### config.mk
export PLATFORM = asap7
export DESIGN_NAME = tmds_encoder
export DESIGN_NICKNAME = d
export VERILOG_FILES = /design/src/rtl/tmds_encoder.sv
export SDC_FILE = /design/constraint.sdc
export NUM_CORES = 1
export LEC_CHECK = 0
export ABC_CLOCK_PERIOD_IN_PS = 1129
export BUFFER_PORTS_ARGS = -buffer_cell BUFx2_ASAP7_75t_R
export CORE_MARGIN = 1.5
export CORE_UTILIZATION = 45
export CORNER = WC
export CTS_BUF_LIST = BUFx4_ASAP7_75t_R BUFx8_ASAP7_75t_R
export DETAILED_ROUTE_END_ITERATION = 8
export PLACE_DENSITY = 0.66
export SYNTH_ARGS = -nofsm -noshare
export SYNTH_HDL_FRONTEND = slang
export SYNTH_SLANG_ARGS = --single-unit
export TNS_END_PERCENT = 10
### constraint.sdc
# times in ps, capacitances in fF
create_clock -name clk -period 1129 [get_ports clk]
set_input_delay 169.35 -clock clk [delete_from_list [all_inputs] [get_ports clk]]
set_output_delay 169.35 -clock clk [all_outputs]
set_load 1 [all_outputs]
### src/rtl/tmds_encoder.sv
// Single-channel DVI TMDS 8b/10b encoder: transition-minimising stage followed by a
// DC-balancing stage, one 10-bit symbol per pixel clock with two cycles of latency.
module tmds_encoder (
    input  logic              clk,
    input  logic              rst,
    input  logic              de,
    input  logic              c0,
    input  logic              c1,
    input  logic [7:0]        d,
    output logic [9:0]        q_out,
    output logic signed [4:0] disp
);

    localparam logic [9:0] CTRL_00 = 10'b1101010100;
    localparam logic [9:0] CTRL_01 = 10'b0010101011;
    localparam logic [9:0] CTRL_10 = 10'b0101010100;
    localparam logic [9:0] CTRL_11 = 10'b1010101011;

    logic [3:0] n1d;
    logic       use_xnor;
    logic [8:0] q_m_next;
    logic [3:0] n1_next;

    logic [8:0] q_m_q;
    logic [3:0] n1_q;
    logic       de_q;
    logic       c0_q;
    logic       c1_q;

    logic [4:0] cnt;
    logic [4:0] cnt_next;
    logic [9:0] q_next;

    logic [4:0] n1_w;
    logic [4:0] n0_w;
    logic [4:0] diff_10;
    logic [4:0] diff_01;
    logic [4:0] two_q8;
    logic [4:0] two_nq8;
    logic       cnt_zero;
    logic       cnt_pos;
    logic       cnt_neg;

    always_comb begin
        n1d = '0;
        for (int i = 0; i < 8; i++) begin
            n1d = n1d + {3'b000, d[i]};
        end
        use_xnor = (n1d > 4'd4) || ((n1d == 4'd4) && !d[0]);

        q_m_next    = '0;
        q_m_next[0] = d[0];
        for (int i = 1; i < 8; i++) begin
            q_m_next[i] = use_xnor ? ~(q_m_next[i-1] ^ d[i]) : (q_m_next[i-1] ^ d[i]);
        end
        q_m_next[8] = ~use_xnor;

        n1_next = '0;
        for (int i = 0; i < 8; i++) begin
            n1_next = n1_next + {3'b000, q_m_next[i]};
        end
    end

    always_ff @(posedge clk or negedge rst) begin
        if (!rst) begin
            q_m_q <= '0;
            n1_q  <= '0;
            de_q  <= 1'b0;
            c0_q  <= 1'b0;
            c1_q  <= 1'b0;
        end else begin
            q_m_q <= q_m_next;
            n1_q  <= n1_next;
            de_q  <= de;
            c0_q  <= c0;
            c1_q  <= c1;
        end
    end

    // Disparity arithmetic is plain 5-bit two's complement; the wrap is harmless
    // because the running count never leaves -8..+8.
    always_comb begin
        n1_w     = {1'b0, n1_q};
        n0_w     = 5'd8 - n1_w;
        diff_10  = n1_w - n0_w;
        diff_01  = n0_w - n1_w;
        two_q8   = {3'b000, q_m_q[8], 1'b0};
        two_nq8  = {3'b000, ~q_m_q[8], 1'b0};
        cnt_zero = (cnt == 5'd0);
        cnt_neg  = cnt[4];
        cnt_pos  = !cnt[4] && !cnt_zero;

        q_next   = CTRL_00;
        cnt_next = '0;

        if (!de_q) begin
            case ({c1_q, c0_q})
                2'b00:   q_next = CTRL_00;
                2'b01:   q_next = CTRL_01;
                2'b10:   q_next = CTRL_10;
                default: q_next = CTRL_11;
            endcase
            cnt_next = '0;
        end else if (cnt_zero || (n1_q == 4'd4)) begin
            q_next   = {~q_m_q[8], q_m_q[8], q_m_q[8] ? q_m_q[7:0] : ~q_m_q[7:0]};
            cnt_next = cnt + (q_m_q[8] ? diff_10 : diff_01);
        end else if ((cnt_pos && (n1_q > 4'd4)) || (cnt_neg && (n1_q < 4'd4))) begin
            q_next   = {1'b1, q_m_q[8], ~q_m_q[7:0]};
            cnt_next = cnt + two_q8 + diff_01;
        end else begin
            q_next   = {1'b0, q_m_q[8], q_m_q[7:0]};
            cnt_next = cnt - two_nq8 + diff_10;
        end
    end

    always_ff @(posedge clk or negedge rst) begin
        if (!rst) begin
            q_out <= CTRL_00;
            cnt   <= '0;
        end else begin
            q_out <= q_next;
            cnt   <= cnt_next;
        end
    end

    assign disp = cnt;

endmodule

==> reports/metrics.csv, run 1 <==
stage,metric,value,unit
route,avgViaCountPerCell,5.76,
global_route,grt_remaining_overflow,0,
worst_setup_path,reg2reg_to,disp[4],
timing,rsz0062_at_grt,no,
clock_network,cts_buffers,5,
floorplan,design.core.area,71.0,sq um
clock_network,cts_htree_levels,2,
placement,io_buffers,27,
route,detail_route.first_pass.iterations,3,
synth,ys_warn_count,1,
route,wire_per_inst,1.38,microns
worst_setup_path,critical_path_arrival,1131,ps
timing,final.setup_skew,5.16,ps
finish,fillCellCount,372,
clock_network,cts-root-buf,BUFx4,
worst_setup_path,worstRegToRegCells,9,
synth,netlist_instances,223,
worst_setup_path,critPathLaunchType,primary input,
clock_network,clk_pin_slew,26,ps
clock_network,insertion_delay,76,ps
timing,slew_headroom,0.335,
pwr,p_per_area,5690,mW/mm^2
run,drv_cap,0,
timing,max_freq,942,MHz
placement,post-place-ws,-8.60,ps
finish,antenna_cells,0,
finish,syn_to_final_growth,16.8,%
pwr,cellLeakagePower,322,nW
floorplan,start_util,0.460,
clock_network,post_cts_resized,0,
worst_setup_path,cp.required,1198,ps
synth,yosysUniqueCellTypes,33,
placement,dp.final_hpwl,398,microns
timing,finalSetupViolCount,0,
pwr,p_int,134,uW
synth,synth_area,32.6,sq um
route,drc,0,
worst_setup_path,cp-startpoint,d[1],
route,vias,1993,
timing,period_minus_slack,1061,ps
route,drtIter0Drc,78,
clock_network,hold_buffers,0,
clock_network,cts_sinks,31,
synth,synth-seq-cells,31,
worst_setup_path,worstPathMaxFanout,8,
global_route,grt_pass1_wl,808,microns
clock_network,cts_tree,built,
outcome,status,"complete, no violations",
clock_network,cts_buffer_depth,2,
global_route,grt_use_total,0.0449,
timing,min_period_over_period,0.940,
timing,worst_slack,67.6,ps
placement,globalplace.congestion,0.540,
finish,final_cell_mix,"INVx1, DFFASRHQNx1, TIEHIx1",
pwr,p_total,217,uW
floorplan,rows,31,
pwr,sw_frac_of_total,0.382,
route,routed_wl,478,microns
min_path,worst_hold_path_type,flop to flop,
timing,hold_viol,0,
floorplan,dieArea,133,sq um
timing,worst_pin_slew,213,ps
route,ant_nets,0,
worst_setup_path,regToRegSetupSlack,498,ps
floorplan,die_x,11.5,microns
finish,post-route-util,0.537,
global_route,grt_pass1_vias,1789,
pwr,p_seq_frac,0.223,
synth,synth_area_per_cell,0.146,sq um
finish,final_common_cell,INVx1,
synth,seq_area_frac_synth,0.360,
worst_setup_path,worst-setup-path-type,primary input to flop,
worst_setup_path,end_kind,flop,
pwr,pwr-share-comb,0.700,
finish,drive_above_1_share,0.387,
pwr,peakVddDrop,1420,uV
worst_setup_path,timing.rr.start,n1_q[0],
floorplan,die_h,11.5,microns
clock_network,cts_setup_buffers,0,
timing,tns,0,ps
worst_setup_path,endpoint,n1_q[2],
pwr,clockPowerShare,0.077,
global_route,grt_start_max_net_pins,32,
floorplan,ios,28,
finish,nNetsFinal,305,
timing,slew_viol_final,0,
pwr,p_switching,82.9,uW
[worst max-delay path, cell delays in order]
cell and delay, ps:
BUFx2 44, FAx1 80, INVx1 28, FAx1 60, BUFx2 46, MAJx2 40, AO21x1 55, NAND2x1 32
XNOR2x1 44, FAx1 147, FAx1 187, AND2x2 85, OAI22x1 21, OA21x2 36, OAI21x1 13, OA22x2 41
[through the flow]
step / area [sq um] / hold WS [ps] / std cells
floorplan: 34.0 / 84.1 / 253
global placement: 37.4 / 92.3 / 338
detailed placement: 37.4 / 92.0 / 338
CTS: 38.1 / 90.2 / 346
global route: 38.1 / 86.9 / 346
finish: 38.1 / 91.4 / 346
[Yosys cell counts (all sizes together)]
library cell,instances,area share
DFFASRHQN,31,0.36
OR2,5,0.013
OA21,17,0.053
AO221,1,0.0045
NOR2,5,0.013
OAI21,3,0.011
TIEHI,1,0.0013
AND2,8,0.021
AO21,9,0.024
XNOR2,33,0.16
AO211,2,0.014
AO32,1,0.0036
MAJ,1,0.0040
INV,34,0.046
NAND2,13,0.035
OAI22,2,0.0089
BUF,6,0.016
OR3,6,0.016
OA211,4,0.014
XOR2,6,0.029
OA22,2,0.0089
FA,9,0.056
OR4,2,0.0063
OR5,2,0.0071
AOI21,4,0.014
AOI211,2,0.011
AO22,2,0.0080
AND4,4,0.013
AND3,8,0.021
[logic make-up after synthesis]
family | synth area share
compound gates | 0.176
xor+xnor | 0.194
fa+ha+maj | 0.0603
buf+inv | 0.0616
flops | 0.360
other cells | 0.00134
simple gates | 0.147
[final cells by class]
cell class	instances	area, sq um	share of cell area
tie	31	1.36	0.0356
inverter	34	1.49	0.0390
clock inverter	1	0.0583	0.00153
timing repair buffer	29	2.11	0.0554
clock buffer	7	0.714	0.0187
multi-input combinational	151	18.8	0.494
tap	62	1.81	0.0474
sequential	31	11.8	0.308
[power by group through the flow]
stage | Combinational [mW] | Clock (mW) | Sequential (mW)
floorplan | 0.141 | 0 | 0.0450
detailed placement | 0.153 | 0 | 0.0493
global placement | 0.152 | 0 | 0.0492
CTS | 0.153 | 0.0169 | 0.0486
global route | 0.160 | 0.0178 | 0.0494
finish | 0.152 | 0.0166 | 0.0485
[sequential cells by signal (all words and copies together), names as in the netlist]
name and flops:
c1_q 1, c0_q 1, q_out 10, de_q 1, disp 5, q_m_q 9, n1_q 4
[per-layer routing]
| layer | up-vias | GRT usage | routed length [microns] | part of all wire |
|---|---|---|---|---|
| M1 | 789 | - | - | - |
| M2 | 1094 | 0.104 | 196 | 0.41 |
| M3 | 97 | 0.0870 | 227 | 0.47 |
| M4 | 13 | 0.0131 | 41 | 0.086 |
| M5 | 0 | 0.0150 | 12 | 0.025 |
| M6 | 0 | 0 | 0 | 0 |
| M7 | - | 0 | 0 | 0 |
[worst min-delay path by stage]
stage	start	to	slack (ps)	depth (start not counted)
floorplan	disp[0]	disp[0]	84	1
global placement	disp[0]	disp[0]	92	1
detailed placement	disp[0]	disp[0]	92	1
CTS	c0	c0_q	90	1
global route	c1	c1_q	87	1
finish	disp[0]	disp[0]	91	1
Power figures use the tool's default switching activity.
==> run 2, diff against run 1 <==
- ABC_AREA: unset -> 1
- PLACE_DENSITY: 0.66 -> 0.65
==> run 2 against run 1 <==
Fmax grew 3.4%; routed wire length grew 6.9%; combinational power shrank 3%; register-to-register slack lost 15 ps; hold slack lost 0.055 ps; first-iteration DRC count shrank 29%; count of clock-buffer cells in the layout grew 1; synthesized area grew 10%; clock skew shrank 0.21 ps; clock power grew 19%; via count grew 6.0%; sequential cell count is the same; critical path type unchanged.
==> reports/metrics.csv, run 2 <==
stage,metric,value,unit
worst_setup_path,path_cells,"BUFx2, FAx1, INVx1, FAx1, INVx2, NOR2x1, NAND2x1, OAI21x1, NAND2x2, NOR2x2, XOR2x2, FAx1, FAx1, INVx1, NOR2x1, AND4x1, OAI21x1",
timing,period_minus_slack,1027,ps
timing,worst_slack,102,ps
timing,tns,0,ps
worst_setup_path,cp.required,1177,ps
timing,final.setup_skew,4.95,ps
worst_setup_path,cp.buffers_inverters,4,
floorplan,ios,28,
worst_setup_path,critical_path_arrival,1075,ps
clock_network,hold_buffers,0,
global_route,grt_start_max_net_pins,32,
route,ant_nets,0,
synth,synth_ff_type,DFFASRHQNx1,
worst_setup_path,end_kind,flop,
clock_network,post_cts_resized,0,
pwr,sw_frac_of_total,0.395,
worst_setup_path,path_delay_family,adder cells,
finish,final_common_cell,INVx1,
worst_setup_path,critPathSlowestCell,FAx1,
clock_network,cts_buffers,5,
finish,post-route-util,0.533,
clock_network,insertion_delay,77,ps
finish,syn_to_final_growth,14.0,%
synth,synthTopCellsByCount,"INVx1, DFFASRHQNx1, NOR2x1",
min_path,worst_hold_path_type,primary input to flop,
route,wire_per_inst,1.34,microns
finish,nNetsFinal,338,
synth,yosysTopAreaCell,DFFASRHQNx1,
global_route,grt_pass1_vias,2046,
worst_setup_path,worstPathMaxFanout,6,
finish,final_cell_mix,"INVx1, DFFASRHQNx1, TIEHIx1",
synth,yosys-top-cells-area,"DFFASRHQNx1, XOR2x2, NOR2x1",
clock_network,cts_sinks,31,
finish,antenna_cells,0,
worst_setup_path,critPathMostFrequentCell,FAx1,
floorplan,design.core.area,77.0,sq um
outcome,status,"complete, no violations",
synth,synth_area_per_cell,0.139,sq um
floorplan,die_x,11.9,microns
synth,yosys.cell_count.top_type,INVx1,
synth,async_flop_share,1.00,
route,dr_wl_m3,265,microns
timing,slew_headroom,0.353,
placement,io_buffers,27,
timing,finalSetupViolCount,0,
route,wl_m4,33,microns
clock_network,cts_htree_levels,2,
timing,max_freq,974,MHz
synth,seq_area_frac_synth,0.326,
pwr,clockPowerShare,0.093,
pwr,pwr-share-comb,0.692,
synth,synth_top_area_frac,0.326,
worst_setup_path,max_stage_delay,141,ps
route,avgViaCountPerCell,5.55,
timing,min_period_over_period,0.910,
synth,ys_warn_count,1,
clock_network,cts-root-buf,BUFx4,
global_route,grt_use_total,0.0487,
route,routed_wl,511,microns
floorplan,die_h,11.9,microns
pwr,p_seq_frac,0.215,
worst_setup_path,critPathLaunchType,primary input,
route,drc,0,
synth,yosysUniqueCellTypes,31,
pwr,p_per_area,5200,mW/mm^2
clock_network,cts_buffer_depth,2,
synth,netlist_instances,260,
clock_network,cts_setup_buffers,0,
timing,rsz0062_at_grt,no,
pwr,p_int,129,uW
global_route,grt_pass1_wl,904,microns
placement,dp.final_hpwl,434,microns
floorplan,dieArea,143,sq um
global_route,grt_remaining_overflow,0,
route,vias,2113,
finish,largest_reg_flops,10,
placement,post-place-ws,17.6,ps
timing,slew_viol_final,0,
floorplan,rows,32,
finish,drive_above_1_share,0.287,
synth,synth_area,36.0,sq um
route,drtIter0Drc,55,
route,wl_m2,190,microns
route,detail_route.first_pass.iterations,2,
clock_network,cts_tree,built,
timing,hold_viol,0,
pwr,cellLeakagePower,336,nW
pwr,peakVddDrop,1140,uV
run,drv_cap,0,
pwr,p_switching,84.4,uW
finish,top_register,q_out,
floorplan,start_util,0.468,
clock_network,clk_pin_slew,28,ps
synth,synth-seq-cells,31,
worst_setup_path,worst-setup-path-type,primary input to flop,
timing,worst_pin_slew,207,ps
placement,globalplace.congestion,0.540,
[run 2: logic make-up (layout without fill, tap and decap cells)]
logic type                 after synthesis  in the layout  synth area share
adders and majority gates                9              9            0.0510
xor gates and xnor gates                34             34             0.152
other                                    1             31           0.00121
DFF                                     31             31             0.326
AOI/OAI and AO/OA                       60             60             0.181
buffers and inverters                   52             79            0.0858
and+or+nand+nor                         73             73             0.203
[run 2: worst paths after layout]
check	start	endpoint	slack [ps]	depth (start not counted)
setup / recovery	d[3]	n1_q[2]	102	17
hold / removal	de	de_q	91	1
setup reg to reg	q_m_q[8]	disp[4]	483	10
hold reg to reg	disp[0]	disp[0]	93	1
max in group asynchronous	rst	q_out[2]	907	1
min in group asynchronous	rst	c0_q	130	1
[run 2: metrics by stage]
| stage | hold slack (ps) | cells | area (sq um) | total power [mW] |
|---|---|---|---|---|
| after CTS | 90.0 | 381 | 41.1 | 0.215 |
| after floorplan | 83.2 | 290 | 37.3 | 0.181 |
| after global placement | 90.5 | 373 | 40.1 | 0.195 |
| after detailed placement | 94.0 | 373 | 40.1 | 0.195 |
| after global routing | 87.3 | 381 | 41.1 | 0.224 |
| final | 91.4 | 381 | 41.1 | 0.214 |
[run 2: cell type report]
cell class	count	area, sq um
Fill cell	416	35.9
Multi-Input combinational cell	176	21.1
Sequential cell	31	11.8
Timing Repair Buffer	30	2.19
Tap cell	64	1.87
Inverter	41	1.81
Tie cell	31	1.36
Clock buffer	8	0.962
[run 2: power groups by stage]
stage	sequential (mW)	combinational, mW	clock, mW
after CTS	0.0461	0.149	0.0201
after global placement	0.0466	0.148	0
final	0.0460	0.148	0.0198
after detailed placement	0.0467	0.149	0
after floorplan	0.0436	0.138	0
after global routing	0.0469	0.156	0.0209
[run 2: per-layer routing]
metal	up-vias	global-route usage	share of wire
M1	862	-	-
M2	1171	0.104	0.37
M3	62	0.102	0.52
M4	18	0.0123	0.065
M5	0	0.0197	0.041
M6	0	0	0
M7	-	0	0
==> run 3, diff against run 2 <==
- BUFFER_PORTS_ARGS: -buffer_cell BUFx2_ASAP7_75t_R -> -buffer_cell BUFx4_ASAP7_75t_R
- CTS_CLUSTER_DIAMETER: unset -> 10
==> run 3 against run 2 <==
Sequential cell count unchanged; non-clock buffer count fell by 1; count of clock-buffer cells in the layout unchanged; cell count fell by 0.26%; routed wire length fell by 0.20%; via count fell by 2.7%; first-iteration DRC count decreased by 20%; clock skew about the same; design area up 1.7%; critical path depth decreased by 1; total power is 1.9% higher; sequential share of layout area down 0.49 points.
==> reports/metrics.csv, run 3 (synthesized netlist as in run 2, its figures left out) <==
stage,metric,value,unit
placement,post-place-ws,47.4,ps
timing,max_freq,1000,MHz
run,drv_cap,0,
finish,top_register,q_out,
global_route,grt_start_max_net_pins,32,
timing,finalSetupViolCount,0,
pwr,pwr-share-comb,0.698,
clock_network,cts_buffer_depth,2,
finish,post-route-util,0.543,
floorplan,rows,32,
pwr,peakVddDrop,1120,uV
pwr,p_switching,84.6,uW
worst_setup_path,worstRegToRegCells,10,
route,wire_per_inst,1.34,microns
min_path,worst_hold_path_type,flop to flop,
floorplan,design.core.area,77.0,sq um
pwr,p_per_area,5210,mW/mm^2
worst_setup_path,regToRegSetupSlack,481,ps
clock_network,clk_pin_slew,30,ps
finish,syn_to_final_growth,16.0,%
clock_network,hold_buffers,0,
worst_setup_path,critical_path_arrival,1045,ps
placement,postPlaceCellArea,40.8,sq um
min_path,hold_depth,1,
clock_network,cts_htree_levels,2,
route,wl_m4,39,microns
finish,final_common_cell,INVx1,
timing,rsz0062_at_grt,no,
outcome,status,"complete, no violations",
timing,worst_pin_slew,154,ps
worst_setup_path,reg2reg_to,disp[4],
route,drtIter0Drc,44,
floorplan,start_util,0.468,
worst_setup_path,end_kind,flop,
timing,period_minus_slack,998,ps
route,avgViaCountPerCell,5.41,
finish,drive_above_1_share,0.285,
global_route,grt_use_total,0.0485,
worst_setup_path,worst-setup-path-type,primary input to flop,
clock_network,cts_buffers,5,
route,routed_wl,510,microns
timing,min_period_over_period,0.884,
placement,io_buffers,27,
worst_setup_path,max_stage_delay,114,ps
finish,final_cell_mix,"INVx1, BUFx4, DFFASRHQNx1, TIEHIx1, NOR2x1",
worst_setup_path,timing.rr.start,q_m_q[8],
clock_network,cts-root-buf,BUFx4,
worst_setup_path,worstPathMaxFanout,10,
worst_setup_path,critPathLaunchType,primary input,
route,dr_wl_m3,262,microns
timing,worst_slack,131,ps
route,drc,0,
clock_network,post_cts_resized,0,
route,ant_nets,0,
pwr,p_int,133,uW
clock_network,cts_tree,built,
finish,nNetsFinal,337,
pwr,sw_frac_of_total,0.389,
placement,globalplace.congestion,0.546,
floorplan,dieArea,143,sq um
timing,final.setup_skew,4.92,ps
clock_network,cts_sinks,31,
global_route,grt_pass1_wl,906,microns
floorplan,die_h,11.9,microns
floorplan,ios,28,
worst_setup_path,critPathMostFrequentCell,FAx1,
min_path,min_to,disp[0],
route,wl_m2,190,microns
route,vias,2056,
pwr,cellLeakagePower,357,nW
finish,stdcell_area,41.8,sq um
pwr,clockPowerShare,0.091,
worst_setup_path,cp.required,1176,ps
timing,whs,90.8,ps
timing,slew_viol_final,0,
pwr,p_seq_frac,0.211,
timing,tns,0,ps
clock_network,cts_setup_buffers,0,
timing,hold_viol,0,
worst_setup_path,path_cells,"BUFx4, FAx1, INVx1, FAx1, BUFx2, AOI21x1, OAI21x1, NAND2x2, NOR2x2, XOR2x2, FAx1, FAx1, INVx1, NOR2x1, AND4x1, OAI21x1",
placement,dp.final_hpwl,440,microns
finish,antenna_cells,0,
finish,largest_reg_flops,10,
timing,slew_headroom,0.518,
clock_network,insertion_delay,77,ps
global_route,grt_pass1_vias,1971,
floorplan,die_x,11.9,microns
route,detail_route.first_pass.iterations,4,
worst_setup_path,critPathSlowestCell,FAx1,
global_route,grt_remaining_overflow,0,
min_path,min_from,disp[0],
## run 3: cell count changes in the layout (fill, tap and decap cells not counted)
| cell | previous run | this run |
|---|---|---|
| BUFx4 | 6 | 33 |
| BUFx2 | 30 | 2 |
## run 3: stage by stage
step / instances / total power, mW
3_3_place_gp: 372 / 0.199
2_1_floorplan: 290 / 0.181
6_report: 380 / 0.218
5_1_grt: 380 / 0.228
4_1_cts: 380 / 0.219
3_5_place_dp: 372 / 0.199
## run 3: metal layers
metal  track usage  up-vias  share of wire
M2           0.108     1100           0.37
M6               0        0              0
M7               0        -              0
M5          0.0159        0          0.033
M3          0.0993       81           0.51
M1               -      860              -
M4          0.0132       15          0.076
## run 3: worst max path at each step
stage	from	to	slack (ps)	depth (start not counted)
detailed placement	d[0]	n1_q[2]	47	16
floorplan	d[1]	n1_q[2]	88	17
finish	d[0]	n1_q[2]	131	16
global route	d[0]	n1_q[2]	80	16
CTS	d[0]	n1_q[2]	132	16
global placement	d[0]	n1_q[2]	70	16
## run 3: critical path, delay by kind of cell
| family | cells | cell delay [ps] |
|---|---|---|
| adders and majority gates | 4 | 432 |
| buffers and inverters | 4 | 163 |
| and+or+nand+nor | 4 | 137 |
| AOI/OAI and AO/OA | 3 | 89 |
| xor gates and xnor gates | 1 | 48 |
## run 3: power by group through the flow
stage / clock network (mW) / registers (mW) / logic [mW]
floorplan: 0 / 0.0436 / 0.138
global placement: 0 / 0.0466 / 0.152
detailed placement: 0 / 0.0466 / 0.153
CTS: 0.0202 / 0.0460 / 0.153
global route: 0.0209 / 0.0468 / 0.160
finish: 0.0199 / 0.0459 / 0.152
## run 3: area by class of cell
type	count	area, sq um
Timing Repair Buffer	29	2.90
Sequential cell	31	11.8
Inverter	41	1.81
Tap cell	64	1.87
Clock buffer	8	0.962
Tie cell	31	1.36
Fill cell	419	35.2
Multi-Input combinational cell	176	21.1
